--- config.mk ---
export PLATFORM = asap7
export DESIGN_NAME = dma_io_peripheral
export DESIGN_NICKNAME = d
export VERILOG_FILES = /design/src/rtl/dma_periph_pkg.sv /design/src/rtl/sync_fifo.sv /design/src/rtl/dma_io_peripheral.sv
export SDC_FILE = /design/constraint.sdc
export NUM_CORES = 1
export LEC_CHECK = 0
export BUFFER_PORTS_ARGS = -buffer_cell BUFx3_ASAP7_75t_R
export CAP_MARGIN = 30
export CORE_MARGIN = 1
export CORE_UTILIZATION = 50
export CORNER = BC
export CTS_BUF_LIST = BUFx8_ASAP7_75t_R
export DETAILED_ROUTE_END_ITERATION = 8
export GPL_ROUTABILITY_DRIVEN = 0
export PLACE_DENSITY = 0.69
export REMOVE_ABC_BUFFERS = 1
export SLEW_MARGIN = 25
export SYNTH_ARGS = -nofsm -noshare
export SYNTH_HDL_FRONTEND = slang
export SYNTH_SLANG_ARGS = --single-unit
--- constraint.sdc ---
# times in ps, capacitances in fF
create_clock -name CLK -period 270 [get_ports CLK]
set_input_delay 13.5 -clock CLK [delete_from_list [all_inputs] [get_ports CLK]]
set_output_delay 13.5 -clock CLK [all_outputs]
set_load 5 [all_outputs]
--- src/rtl/dma_periph_pkg.sv ---
// Shared types and constants for the DMA I/O peripheral.
package dma_periph_pkg;

  localparam int DATA_W = 8;

  // Direction encoding for the latched devToMem input.
  localparam logic DIR_DEV2MEM = 1'b1;
  localparam logic DIR_MEM2DEV = 1'b0;

  typedef enum logic [1:0] {
    IDLE    = 2'd0,
    REQUEST = 2'd1,
    ACTIVE  = 2'd2,
    DONE    = 2'd3
  } state_e;

endpackage

--- src/rtl/sync_fifo.sv ---
// Byte FIFO with wrap-around pointers and an occupancy count one bit wider
// than the pointers so full and empty are distinguishable.
module sync_fifo #(
  parameter int DEPTH = 16,
  parameter int WIDTH = 8
) (
  input  logic                     clk_i,
  input  logic                     srst_i,
  input  logic                     push_i,
  input  logic [WIDTH-1:0]         wdata_i,
  input  logic                     pop_i,
  output logic [WIDTH-1:0]         head_o,
  output logic                     full_o,
  output logic                     empty_o,
  output logic [$clog2(DEPTH):0]   count_o
);

  localparam int AW = $clog2(DEPTH);

  logic [WIDTH-1:0] mem_q [DEPTH];
  logic [AW-1:0]    wr_ptr_q;
  logic [AW-1:0]    rd_ptr_q;
  logic [AW:0]      count_q;

  // Storage array; contents need no reset since the count gates visibility.
  always_ff @(posedge clk_i) begin
    if (push_i) begin
      mem_q[wr_ptr_q] <= wdata_i;
    end
  end

  // Pointer and occupancy bookkeeping; push and pop together leave the count alone.
  always_ff @(posedge clk_i) begin
    if (srst_i) begin
      wr_ptr_q <= '0;
      rd_ptr_q <= '0;
      count_q  <= '0;
    end else begin
      if (push_i) wr_ptr_q <= wr_ptr_q + AW'(1);
      if (pop_i)  rd_ptr_q <= rd_ptr_q + AW'(1);
      case ({push_i, pop_i})
        2'b10:   count_q <= count_q + (AW+1)'(1);
        2'b01:   count_q <= count_q - (AW+1)'(1);
        default: count_q <= count_q;
      endcase
    end
  end

  assign head_o  = mem_q[rd_ptr_q];
  assign count_o = count_q;
  assign full_o  = (count_q == (AW+1)'(DEPTH));
  assign empty_o = (count_q == '0);

endmodule

--- src/rtl/dma_io_peripheral.sv ---
// Device end of a single DMA channel: FIFO-backed, raises DREQ on a fill or
// free-space threshold and moves one byte per falling I/O strobe under DACK.
module dma_io_peripheral
  import dma_periph_pkg::*;
#(
  parameter int DEPTH     = 16,
  parameter int THRESHOLD = 4
) (
  input  logic              CLK,
  input  logic              RESET,
  input  logic              enable,
  input  logic              devToMem,
  output logic              DREQ,
  input  logic              DACK,
  input  logic              IOR_N,
  input  logic              IOW_N,
  input  logic              EOP_N,
  input  logic [DATA_W-1:0] DB_IN,
  output logic [DATA_W-1:0] DB_OUT,
  output logic              DB_OE,
  input  logic [DATA_W-1:0] lclWrData,
  input  logic              lclWrValid,
  output logic              lclWrReady,
  output logic [DATA_W-1:0] lclRdData,
  output logic              lclRdValid,
  input  logic              lclRdReady,
  output logic              tcSeen,
  output logic              xferErr
);

  localparam int CW = $clog2(DEPTH) + 1;

  state_e            state_q, state_d;
  logic              dir_q;
  logic              ior_prev_q, iow_prev_q;
  logic [DATA_W-1:0] db_out_q;
  logic              db_oe_q, tc_q, err_q;

  logic              fifo_push, fifo_pop, fifo_full, fifo_empty;
  logic [DATA_W-1:0] fifo_head, fifo_wdata;
  logic [CW-1:0]     fifo_count, count_after;

  logic dev2mem, level_ok, strobe_fall, strobe_blocked;
  logic dma_xfer, dma_err, lcl_wr_fire, lcl_rd_fire, drained, eop_hit;

  assign dev2mem = (dir_q == DIR_DEV2MEM);

  // Request threshold: bytes available to read out, or room available to write in.
  assign level_ok = dev2mem ? (fifo_count >= CW'(THRESHOLD))
                            : ((CW'(DEPTH) - fifo_count) >= CW'(THRESHOLD));

  // A strobe is a high-to-low transition of the direction's own strobe while acknowledged.
  assign strobe_fall    = DACK & (dev2mem ? (ior_prev_q & ~IOR_N) : (iow_prev_q & ~IOW_N));
  assign strobe_blocked = dev2mem ? fifo_empty : fifo_full;
  assign dma_xfer       = strobe_fall & (state_q == ACTIVE) & ~strobe_blocked;
  // A strobe that finds no data/room is a protocol fault in any state.
  assign dma_err        = strobe_fall & strobe_blocked;

  // Local side stays live in every state; nothing is accepted while reset is held.
  assign lclWrReady  = ~RESET & dev2mem & ~fifo_full;
  assign lclRdValid  = ~RESET & (dir_q == DIR_MEM2DEV) & ~fifo_empty;
  assign lclRdData   = fifo_head;
  assign lcl_wr_fire = lclWrValid & lclWrReady;
  assign lcl_rd_fire = lclRdValid & lclRdReady;

  assign fifo_push  = dev2mem ? lcl_wr_fire : dma_xfer;
  assign fifo_pop   = dev2mem ? dma_xfer : lcl_rd_fire;
  assign fifo_wdata = dev2mem ? lclWrData : DB_IN;

  assign count_after = fifo_count + CW'(fifo_push) - CW'(fifo_pop);
  assign drained     = dev2mem ? (count_after == '0) : (count_after == CW'(DEPTH));
  assign eop_hit     = (state_q == ACTIVE) & DACK & ~EOP_N;

  sync_fifo #(
    .DEPTH (DEPTH),
    .WIDTH (DATA_W)
  ) u_fifo (
    .clk_i   (CLK),
    .srst_i  (RESET),
    .push_i  (fifo_push),
    .wdata_i (fifo_wdata),
    .pop_i   (fifo_pop),
    .head_o  (fifo_head),
    .full_o  (fifo_full),
    .empty_o (fifo_empty),
    .count_o (fifo_count)
  );

  // State register plus strobe history, data bus register and sticky flags.
  always_ff @(posedge CLK) begin
    if (RESET) begin
      state_q    <= IDLE;
      dir_q      <= DIR_DEV2MEM;
      ior_prev_q <= 1'b1;
      iow_prev_q <= 1'b1;
      db_out_q   <= '0;
      db_oe_q    <= 1'b0;
      tc_q       <= 1'b0;
      err_q      <= 1'b0;
    end else begin
      state_q    <= state_d;
      ior_prev_q <= IOR_N;
      iow_prev_q <= IOW_N;
      db_oe_q    <= DACK & ~IOR_N & dev2mem;
      if (state_q == IDLE) dir_q <= devToMem;
      if (dma_xfer && dev2mem) db_out_q <= fifo_head;
      if (eop_hit) tc_q <= 1'b1;
      if (dma_err) err_q <= 1'b1;
    end
  end

  // Next-state logic; dropping enable always returns to IDLE.
  always_comb begin
    state_d = state_q;
    if (!enable) begin
      state_d = IDLE;
    end else begin
      case (state_q)
        IDLE:    if (level_ok) state_d = REQUEST;
        REQUEST: if (DACK) state_d = ACTIVE;
        ACTIVE: begin
          if (eop_hit)                state_d = DONE;
          else if (dma_xfer && drained) state_d = IDLE;
          else if (!DACK)             state_d = level_ok ? REQUEST : IDLE;
        end
        DONE:    state_d = DONE;
        default: state_d = IDLE;
      endcase
    end
  end

  // Moore outputs: request is held through REQUEST and ACTIVE.
  always_comb begin
    DREQ = 1'b0;
    if (state_q == REQUEST || state_q == ACTIVE) DREQ = 1'b1;
  end

  assign DB_OUT  = db_out_q;
  assign DB_OE   = db_oe_q;
  assign tcSeen  = tc_q;
  assign xferErr = err_q;

endmodule

==> results of run 1 <==
## synth_stat cells, types with 2 or more instances
master and number:
AND2x2 18, AND3x1 23, AND4x1 5, AO21x1 17
AOI21x1 4, BUFx12f 4, BUFx2 45, BUFx3 19
BUFx4f 4, BUFx6f 10, DFFHQNx1 161, FAx1 2
INVx1 100, NAND2x1 209, NOR2x1 3, OA211x2 75
OA21x2 135, OAI21x1 5, OR2x2 15, OR3x1 43
OR4x1 13, OR5x1 9, XNOR2x2 6, XOR2x2 3
## stage by stage
step	std cells	power, uW	worst slack [ps]	util (%)
finish	1115	2260	3.66	55.7
global route	1115	2320	-2.39	55.7
CTS	1102	2240	0.392	54.4
detailed placement	1055	1600	3.61	52.2
global placement	1055	1600	6.48	52.2
floorplan	856	1520	-196	-
## power by group
group / total (uW) / switching [uW] / internal, uW
clock: 647 / 341 / 306
sequential: 1090 / 74.3 / 1010
combinational: 527 / 222 / 305
## sequential cells by signal, summed over array words and instances (netlist names), named ones only
name and flops:
xferErr 1, iow_prev_q 1, u_fifo.mem_q 128, DB_OUT 8
u_fifo.wr_ptr_q 4, state_q 2, u_fifo.rd_ptr_q 4, dev2mem 1
tcSeen 1, DB_OE 1, ior_prev_q 1, u_fifo.count_o 5
## layout make-up
type	count	area share, %
multi-input cells	593	45.2
flip-flops and latches	161	36.5
repair buffers	115	9.26
inverters	102	3.51
well taps	112	2.54
clock buffers	17	2.31
clock inverters	15	0.758
## worst max-delay path: cells and delay by family (launching register included)
kind,cells,cell delay (ps)
AOI/OAI and AO/OA,1,28
DFF,1,58
and+or+nand+nor,4,66
buffers and inverters,3,47
## how the worst max path moves through the flow
stage	slack, ps	endpoint	startpoint
after floorplan	-196	DB_OUT[0]	register
after global placement	6	u_fifo.count_o[3]	u_fifo.count_o[3]
after detailed placement	4	u_fifo.count_o[3]	u_fifo.count_o[3]
after CTS	0.4	lclRdData[0]	register
after global routing	-2	lclRdData[5]	register
final	4	lclRdData[5]	register
## layer usage
layer / vias up / part of all wire, % / GRT usage [%]
M7: - / 0 / 0
M6: 0 / 0 / 0
M5: 0 / 1.1 / 1.80
M4: 34 / 8.1 / 2.31
M3: 361 / 48 / 16.7
M2: 4381 / 43 / 21.7
M1: 3194 / - / -
## what timing repair did
action,CTS,global route
pin swaps,0,20
endpoints found under the setup margin,6,8
gates cloned,0,7
setup buffers,0,6
resized for setup,2,45
hold buffers,15,0
endpoints found under the hold margin,9,0
## cell usage in the layout, fill, tap and decap left out, types with 2 or more instances in the layout
| master | instances |
|---|---|
| BUFx4f | 3 |
| OA211x2 | 75 |
| INVx4 | 3 |
| OR3x1 | 43 |
| AND4x1 | 5 |
| OAI21x1 | 5 |
| INVx1 | 104 |
| AND2x2 | 18 |
| BUFx8 | 17 |
| DFFHQNx1 | 160 |
| INVx2 | 5 |
| BUFx2 | 15 |
| BUFx3 | 76 |
| AND3x1 | 23 |
| INVx3 | 4 |
| NOR2x1 | 3 |
| NAND2x1 | 209 |
| OR5x1 | 9 |
| OR2x2 | 15 |
| AOI21x1 | 4 |
| FAx1 | 2 |
| OA21x2 | 135 |
| BUFx6f | 13 |
| XNOR2x2 | 6 |
| XOR2x2 | 3 |
| OR4x1 | 13 |
| AO21x1 | 17 |
| BUFx12f | 5 |
## kinds of logic after synthesis
logic type,Yosys count,share of synthesized area (%)
and+or+nand+nor,343,26.2
AOI/OAI and AO/OA,239,21.7
buffers and inverters,184,10.6
DFF,161,39.9
xor gates and xnor gates,9,1.23
adders and majority gates,2,0.347
==> run_results.csv, run 1 <==
group,metric,value,unit
run_status,outcome,"finished, final reports clean",
flow_run,drv_cap,0,
sta,maxSlewViolCount,0,
sta,fin_crit,266,ps
drt,wl_m2,965,um
global_routing,grt_max_degree,52,
global_routing,grt_pass1_vias,6654,
sta,finalHoldViolations,0,
worst_hold_path,min_from,"enable",
worst_hold_path,hold_class,"in2reg",
clocking,cts_sinks,161,
logic_synthesis,yosysTopAreaCellShare,39.9,%
sta,finalCritPeriodShare,98.6,%
clocking,htree_levels,4,
drt,dr.first_iter.drc_count,137,
critical_path,path_cells,"BUFx4f, BUFx12f, NAND2x1, OA211x2, OR3x1, AND3x1, OR2x2, BUFx6f",
worst_hold_path,whs_path_depth,4,
power_and_ir_drop,max-vdd-ir-drop,4.92,mV
layout,areaGrowthSynthToFinish,9.57,%
clocking,cts_max_path_buffers,2,
logic_synthesis,yosys_warnings,1,
clocking,cts_tree,"done",
placement,place_area,121,sq um
power_and_ir_drop,p_per_area,17500,nW/um^2
sta,holdWs,1.80,ps
drt,wl_m4,183,um
logic_synthesis,synth_area,118,sq um
critical_path,cp_max_fo,15,
logic_synthesis,synth_ff_type,"DFFHQNx1",
clocking,root_buffer,"BUFx8",
drt,wl,2.27,mm
sta,fin_skew,5.44,ps
sta,worstMarginPinSlew,109,ps
worst_hold_path,min_to,"state_q[0]",
global_routing,grt_pass1_wl,3.36,mm
die,initial_utilization,50.9,%
power_and_ir_drop,cellLeakagePower,0.0882,uW
logic_synthesis,avgSynthCellArea,0.125,sq um
critical_path,r2r-start,"u_fifo.count_o[3]",
critical_path,r2r-end,"u_fifo.count_o[3]",
logic_synthesis,ys_async_sr_fraction,0,%
clocking,numCtsBuffers,17,
clocking,clk_latency,50,ps
critical_path,r2r_slack,8,ps
layout,design_area,129,sq um
die,dieWidth,17.3,um
placement,port_buffers,47,
critical_path,cp.arrival,253,ps
drt,vias_per_cell,7.15,
sta,setup_tns,0,ps
global_routing,grt_usage,8.67,%
drt,dr_wl_m3,1.09,mm
logic_synthesis,synth.area.top_cells,"DFFHQNx1 40%, NAND2x1 16%, OA21x2 12%, OA211x2 7.4%, INVx1 3.7%",
layout,multiInputGateArea,58.2,sq um
critical_path,start_kind,"register",
die,die-height,17.3,um
drt,route.detailed.drc,0,
layout,num-nets-final,1018,
clocking,clk_pin_slew,16,ps
global_routing,grt_overflow_total,0,
sta,fmax,3750,MHz
layout,fillers,1232,
critical_path,crit_type,"reg2out",
sta,maxSlewHeadroom,66.0,%
placement,dp_hpwl,1.41,mm
drt,detail_route.wl_per_cell,2.03,um
die,ios,48,
die,fp-row-count,56,
logic_synthesis,synthCells,938,
drt,dr.pass1.iters,4,
layout,drive_gt1_share,40.1,%
critical_path,slowest_stage,"DFFHQNx3",
drt,vias,7970,
critical_path,reg2regPathDepth,11,
logic_synthesis,synth_cell_types,34,
die,coreArea,231,sq um
sta,grt_setup_unrepaired,"yes",
drt,antenna_left,0,
layout,n_antenna_cell,0,
critical_path,max_stage_delay,58,ps
logic_synthesis,synth_seq_area_share,39.9,%
sta,setup_viol_count_final,0,
critical_path,cp.required,257,ps
layout,regArea,47.0,sq um
logic_synthesis,yosys_register_bits,161,
logic_synthesis,yosys.area.top_type,"DFFHQNx1",
critical_path,cp-end-kind,"output pin",
die,die_area,300,sq um
Note: power is estimated with default switching activity, not from simulation.
==> run 2, diff against run 1 <==
--- a/config.mk
+++ b/config.mk
@@ -5,6 +5,7 @@
 export SDC_FILE = /design/constraint.sdc
 export NUM_CORES = 1
 export LEC_CHECK = 0
+export ABC_AREA = 1
 export BUFFER_PORTS_ARGS = -buffer_cell BUFx3_ASAP7_75t_R
 export CAP_MARGIN = 30
 export CORE_MARGIN = 1
@@ -13,7 +14,7 @@
 export CTS_BUF_LIST = BUFx8_ASAP7_75t_R
 export DETAILED_ROUTE_END_ITERATION = 8
 export GPL_ROUTABILITY_DRIVEN = 0
-export PLACE_DENSITY = 0.69
+export PLACE_DENSITY = 0.66
 export REMOVE_ABC_BUFFERS = 1
 export SLEW_MARGIN = 25
 export SYNTH_ARGS = -nofsm -noshare
==> constraint.sdc (replaced) <==
# times in ps, capacitances in fF
create_clock -name CLK -period 320 [get_ports CLK]
set_input_delay 16 -clock CLK [delete_from_list [all_inputs] [get_ports CLK]]
set_output_delay 16 -clock CLK [all_outputs]
set_load 5 [all_outputs]
==> run 2 against run 1 <==
  * Critical path depth rose by 7
  * Core utilization fell by 1.0 points
  * Count of clock-buffer cells in the layout did not move
  * First-iteration DRC count rose by 83%
  * Flip-flop and latch count did not move
  * Sequential power fell by 9.8%
  * Via count rose by 2.5%
  * Clock power rose by 1%
  * Die area fell by 0.21%
  * Wire length rose by 9.6%
  * Critical endpoint is now u_fifo.count_o[3]
==> run_results.csv, run 2 <==
group,metric,value,unit
run_status,outcome,"finished, final reports clean",
logic_synthesis,synthCells,901,
global_routing,grt_pass1_wl,3.83,mm
power_and_ir_drop,power,2710,uW
layout,multiInputGateArea,60.0,sq um
power_and_ir_drop,max-vdd-ir-drop,6.67,mV
die,die_area,300,sq um
logic_synthesis,avgSynthCellArea,0.130,sq um
critical_path,cp-end-kind,"register",
global_routing,grt_pass1_vias,7097,
drt,route.detailed.drc,0,
logic_synthesis,yosys-top-cells-count,"268 x AO21x1, 161 x DFFHQNx1, 117 x OAI21x1",
power_and_ir_drop,cellLeakagePower,0.0834,uW
clocking,hold_buffers,13,
critical_path,r2r-end,"u_fifo.count_o[3]",
layout,largest_reg_flops,128,
power_and_ir_drop,p_clk_share,24.2,%
worst_hold_path,whs_path_depth,5,
logic_synthesis,yosys_register_bits,161,
die,initial_utilization,50.8,%
drt,wl_m4,181,um
sta,maxSlewHeadroom,54.3,%
sta,fin_skew,6.89,ps
worst_hold_path,min_from,"enable",
worst_hold_path,hold_class,"in2reg",
layout,fillers,1180,
power_and_ir_drop,intPower,1640,uW
clocking,cts_setup_buffers,0,
logic_synthesis,synth_seq_area_share,40.0,%
critical_path,crit_type,"reg2reg",
sta,grt_setup_unrepaired,"no",
critical_path,cp_max_fo,4,
layout,final_util,54.8,%
sta,holdWs,1.30,ps
placement,dp_slack,10.7,ps
die,dieWidth,17.3,um
die,coreArea,231,sq um
die,fp-row-count,56,
layout,n_antenna_cell,0,
sta,finalHoldViolations,0,
power_and_ir_drop,p_seq_share,36.3,%
global_routing,grt_max_degree,65,
logic_synthesis,synth_ff_type,"DFFHQNx1",
sta,setup_viol_count_final,0,
drt,antenna_left,0,
sta,worstMarginPinSlew,146,ps
sta,finalCritPeriodShare,95.6,%
logic_synthesis,synth.most_common_cell,"AO21x1",
layout,largest_register,"u_fifo.mem_q",
sta,fin_crit,306,ps
drt,dr.pass1.iters,4,
logic_synthesis,synth.area.top_cells,"DFFHQNx1 40%, AO21x1 20%, OAI21x1 12%, OA21x2 5.2%, NAND2x1 4.0%",
clocking,cts.repair.resized,0,
power_and_ir_drop,p_per_area,21400,nW/um^2
placement,dp_hpwl,1.63,mm
placement,port_buffers,47,
die,ios,48,
drt,dr_wl_m3,1.20,mm
sta,maxSlewViolCount,0,
flow_run,drv_cap,0,
logic_synthesis,yosysTopAreaCellShare,40.0,%
critical_path,cp.arrival,353,ps
critical_path,r2r-start,"u_fifo.count_o[0]",
drt,vias_per_cell,7.72,
sta,worst_slack,14.2,ps
logic_synthesis,yosys.area.top_type,"DFFHQNx1",
clocking,clk_latency,52,ps
die,die-height,17.3,um
drt,wl_m2,1.04,mm
critical_path,cp.required,367,ps
clocking,htree_levels,4,
clocking,root_buffer,"BUFx8",
layout,final_cell_mix,"268 x AO21x1, 161 x DFFHQNx1, 117 x OAI21x1, 66 x BUFx3",
clocking,clk_pin_slew,16,ps
drt,wl,2.48,mm
worst_hold_path,min_to,"state_q[0]",
clocking,numCtsBuffers,17,
clocking,cts_sinks,161,
layout,regArea,46.9,sq um
power_and_ir_drop,p_sw,1070,uW
global_routing,grt_usage,10.0,%
layout,final_common_cell,"AO21x1",
critical_path,reg2regPathDepth,15,
critical_path,start_kind,"register",
drt,vias,8166,
layout,drive_gt1_share,23.4,%
logic_synthesis,synth_area,117,sq um
clocking,cts_max_path_buffers,2,
power_and_ir_drop,sw_frac_of_total,39.5,%
global_routing,grt_overflow_total,0,
power_and_ir_drop,comb_power_share,39.5,%
logic_synthesis,synth_cell_types,32,
drt,detail_route.wl_per_cell,2.35,um
drt,dr.first_iter.drc_count,251,
logic_synthesis,yosys_warnings,1,
critical_path,r2r_slack,14,ps
logic_synthesis,ys_async_sr_fraction,0,%
layout,num-nets-final,961,
clocking,cts_tree,"done",
sta,fmax,3270,MHz
layout,areaGrowthSynthToFinish,7.87,%
## run 2: logic make-up after synthesis
family          Yosys count  synth area share, %
compound gates          462                 38.7
flops                   161                 40.0
simple gates            140                 11.7
buf+inv                 133                 8.78
xor+xnor                  3                0.423
fa+ha+maj                 2                0.348
## run 2: critical path: stages (launching register included)
cell	delay (ps)
DFFHQNx1	51
NAND2x2	21
NOR2x2	14
NAND2x1	19
NAND2x2	11
OAI21x1	13
INVx1	15
NAND2x1	14
INVx1	19
FAx1	20
INVx1	19
FAx1	22
XNOR2x2	30
NAND2x1	9
OA21x2	17
NOR2x1	7
## run 2: stage by stage
stage | instance area, sq um | setup TNS, ps | instances
floorplan | 110 | -6086 | 830
global placement | 120 | 0 | 1013
detailed placement | 120 | 0 | 1013
CTS | 127 | 0 | 1058
global route | 127 | 0 | 1058
finish | 127 | 0 | 1058
## run 2: how the worst max path moves through the flow
stage	from	to	slack [ps]	cells after the start
after floorplan	register	DB_OUT[3]	-143	7
after global placement	u_fifo.count_o[0]	u_fifo.count_o[3]	13	15
after detailed placement	u_fifo.count_o[0]	u_fifo.count_o[3]	11	15
after CTS	u_fifo.count_o[0]	u_fifo.count_o[3]	16	15
after global routing	state_q[1]	u_fifo.count_o[3]	1	15
final	u_fifo.count_o[0]	u_fifo.count_o[3]	14	15
## run 2: metal layers
metal	vias up	share of wire (%)	track usage, %
M2	4545	42	25.6
M4	53	7.3	1.63
M5	0	2.3	2.36
M7	-	0	0
M3	430	48	19.5
M6	0	0	0
M1	3138	-	-
## run 2: final cells by class
class,count,share of cell area [%]
inverter,62,2.18
timing repair buffer,84,5.89
multi-input combinational,607,47.5
sequential,161,37.1
clock buffer,17,2.35
clock inverter,15,2.43
tap,112,2.58
## run 2: power by group through the flow
| stage | clock [uW] | combinational (uW) | sequential [uW] |
|---|---|---|---|
| floorplan | 0 | 803 | 1050 |
| global placement | 0 | 1070 | 1010 |
| detailed placement | 0 | 1070 | 1010 |
| CTS | 660 | 1070 | 983 |
| global route | 681 | 1120 | 987 |
| finish | 656 | 1070 | 983 |
==> run 3, diff against run 2 <==
--- a/config.mk
+++ b/config.mk
@@ -16,6 +16,7 @@
 export GPL_ROUTABILITY_DRIVEN = 0
 export PLACE_DENSITY = 0.66
 export REMOVE_ABC_BUFFERS = 1
+export SETUP_SLACK_MARGIN = 15.0
 export SLEW_MARGIN = 25
 export SYNTH_ARGS = -nofsm -noshare
 export SYNTH_HDL_FRONTEND = slang
==> run 3 against run 2 <==
  * Fmax is 4.9% higher
  * Count of clock-buffer cells in the layout stayed put
  * Core utilization is 0.25 points higher
  * First-iteration DRC count is 6.0% lower
  * Critical path type unchanged
  * Critical path depth stayed put
  * Wire length stayed put
  * Design area is 0.45% higher
  * Critical endpoint unchanged
  * Register-to-register slack better by 14 ps
  * Die area stayed put
  * Worst setup slack better by 14 ps
==> run_results.csv, run 3 (synthesis gave the netlist of run 2 again) <==
group,metric,value,unit
critical_path,start_kind,"register",
global_routing,grt_overflow_total,0,
sta,fin_skew,6.76,ps
drt,wl,2.48,mm
power_and_ir_drop,cellLeakagePower,0.0841,uW
critical_path,r2r-end,"u_fifo.count_o[3]",
clocking,numCtsBuffers,17,
drt,vias_per_cell,7.68,
sta,grt_setup_unrepaired,"no",
sta,setup_viol_count_final,0,
critical_path,reg2regPathDepth,15,
critical_path,cp_max_fo,5,
die,coreArea,231,sq um
global_routing,grt_pass1_vias,7097,
layout,n_antenna_cell,0,
layout,multiInputGateArea,60.1,sq um
sta,worst_slack,28.6,ps
critical_path,cp.arrival,338,ps
sta,worstMarginPinSlew,147,ps
clocking,clk_latency,52,ps
die,die-height,17.3,um
layout,regArea,47.0,sq um
drt,wl_m2,1.04,mm
layout,largest_reg_flops,128,
die,fp-row-count,56,
layout,fillers,1183,
clocking,clk_pin_slew,16,ps
critical_path,cp.required,367,ps
clocking,cts_sinks,161,
run_status,outcome,"finished, final reports clean",
sta,setup_tns,0,ps
drt,antenna_left,0,
sta,fin_crit,291,ps
critical_path,r2r_slack,29,ps
critical_path,crit_type,"reg2reg",
drt,detail_route.wl_per_cell,2.33,um
worst_hold_path,whs_path_depth,5,
sta,maxSlewViolCount,0,
clocking,cts_max_path_buffers,2,
power_and_ir_drop,p_per_area,21500,nW/um^2
die,die_area,300,sq um
clocking,root_buffer,"BUFx8",
drt,dr_wl_m3,1.21,mm
sta,fmax,3430,MHz
power_and_ir_drop,max-vdd-ir-drop,6.71,mV
die,ios,48,
flow_run,drv_cap,0,
placement,dp_slack,10.7,ps
worst_hold_path,min_to,"state_q[0]",
layout,final_cell_mix,"268 x AO21x1, 159 x DFFHQNx1, 117 x OAI21x1, 71 x BUFx3, 60 x OA21x2",
die,dieWidth,17.3,um
placement,dp_hpwl,1.63,mm
drt,dr.pass1.iters,5,
placement,port_buffers,47,
die,initial_utilization,50.8,%
sta,maxSlewHeadroom,54.2,%
clocking,cts_tree,"done",
global_routing,grt_max_degree,65,
worst_hold_path,hold_class,"in2reg",
global_routing,grt_usage,10.0,%
layout,num-nets-final,966,
global_routing,grt_pass1_wl,3.83,mm
layout,drive_gt1_share,24.4,%
critical_path,r2r-start,"dev2mem",
drt,wl_m4,180,um
layout,largest_register,"u_fifo.mem_q",
drt,dr.first_iter.drc_count,236,
clocking,htree_levels,4,
drt,vias,8164,
sta,finalHoldViolations,0,
layout,areaGrowthSynthToFinish,8.35,%
worst_hold_path,min_from,"enable",
drt,top_layer,"M5",
drt,route.detailed.drc,0,
layout,final_common_cell,"AO21x1",
sta,finalCritPeriodShare,91.1,%
critical_path,cp-end-kind,"register",
-- run 3: cell types whose count changed in the layout (fill, tap and decap cells not counted) --
cell,previous run,this run
BUFx3,66,71
DFFHQNx2,0,2
INVx1,60,57
DFFHQNx1,161,159
NAND2x2,18,19
NAND2x1,54,53
INVx2,1,4
-- run 3: area by class of cell --
| type | count | area share, % |
|---|---|---|
| Tap cell | 112 | 2.57 |
| Clock inverter | 15 | 2.42 |
| Clock buffer | 17 | 2.34 |
| Inverter | 62 | 2.20 |
| Sequential cell | 161 | 37.0 |
| Timing Repair Buffer | 89 | 6.21 |
| Multi-Input combinational cell | 607 | 47.3 |
-- run 3: worst max-delay path: stages (launching register included) --
cell and delay (ps):
DFFHQNx2 50, BUFx3 20, INVx3 9, AOI211x1 20, NAND2x2 13, OAI21x1 14, INVx2 11, NAND2x1 16
INVx2 13, FAx1 17, INVx1 20, FAx1 22, XNOR2x2 30, NAND2x1 9, OA21x2 17, NOR2x1 7
-- run 3: what timing repair did --
item / CTS / global route
resized for setup: 0 / 6
setup buffers: 0 / 5
hold endpoints to repair: 13 / 0
hold buffers: 13 / 0
setup endpoints to repair: 0 / 3
-- run 3: layer usage --
layer | track usage, % | vias to the layer above
M7 | 0 | -
M6 | 0 | 0
M5 | 2.36 | 0
M4 | 1.63 | 55
M3 | 19.5 | 435
M2 | 25.6 | 4526
M1 | - | 3148
-- run 3: power by group --
group	switching, uW	internal, uW	total (uW)
clock network	366	290	656
logic	651	444	1090
registers	59.8	923	983
total	1080	1660	2730
-- run 3: metrics by stage --
stage / utilization (%) / power (uW) / hold slack [ps] / cells / cell area [sq um]
2_1_floorplan: - / 1850 / 13.9 / 830 / 110
3_3_place_gp: 51.7 / 2080 / 30.8 / 1013 / 120
3_5_place_dp: 51.7 / 2080 / 30.6 / 1013 / 120
4_1_cts: 54.8 / 2720 / 0.932 / 1058 / 127
5_1_grt: 55.0 / 2810 / 0.756 / 1063 / 127
6_report: 55.0 / 2730 / 1.17 / 1063 / 127
-- run 3: how the worst max path moves through the flow --
stage	start	to	slack, ps	depth (start not counted)
final	dev2mem	u_fifo.count_o[3]	29	15
after global routing	dev2mem	u_fifo.count_o[3]	17	15
after CTS	u_fifo.count_o[0]	u_fifo.count_o[3]	16	15
after detailed placement	u_fifo.count_o[0]	u_fifo.count_o[3]	11	15
after global placement	u_fifo.count_o[0]	u_fifo.count_o[3]	13	15
after floorplan	register	DB_OUT[3]	-143	7
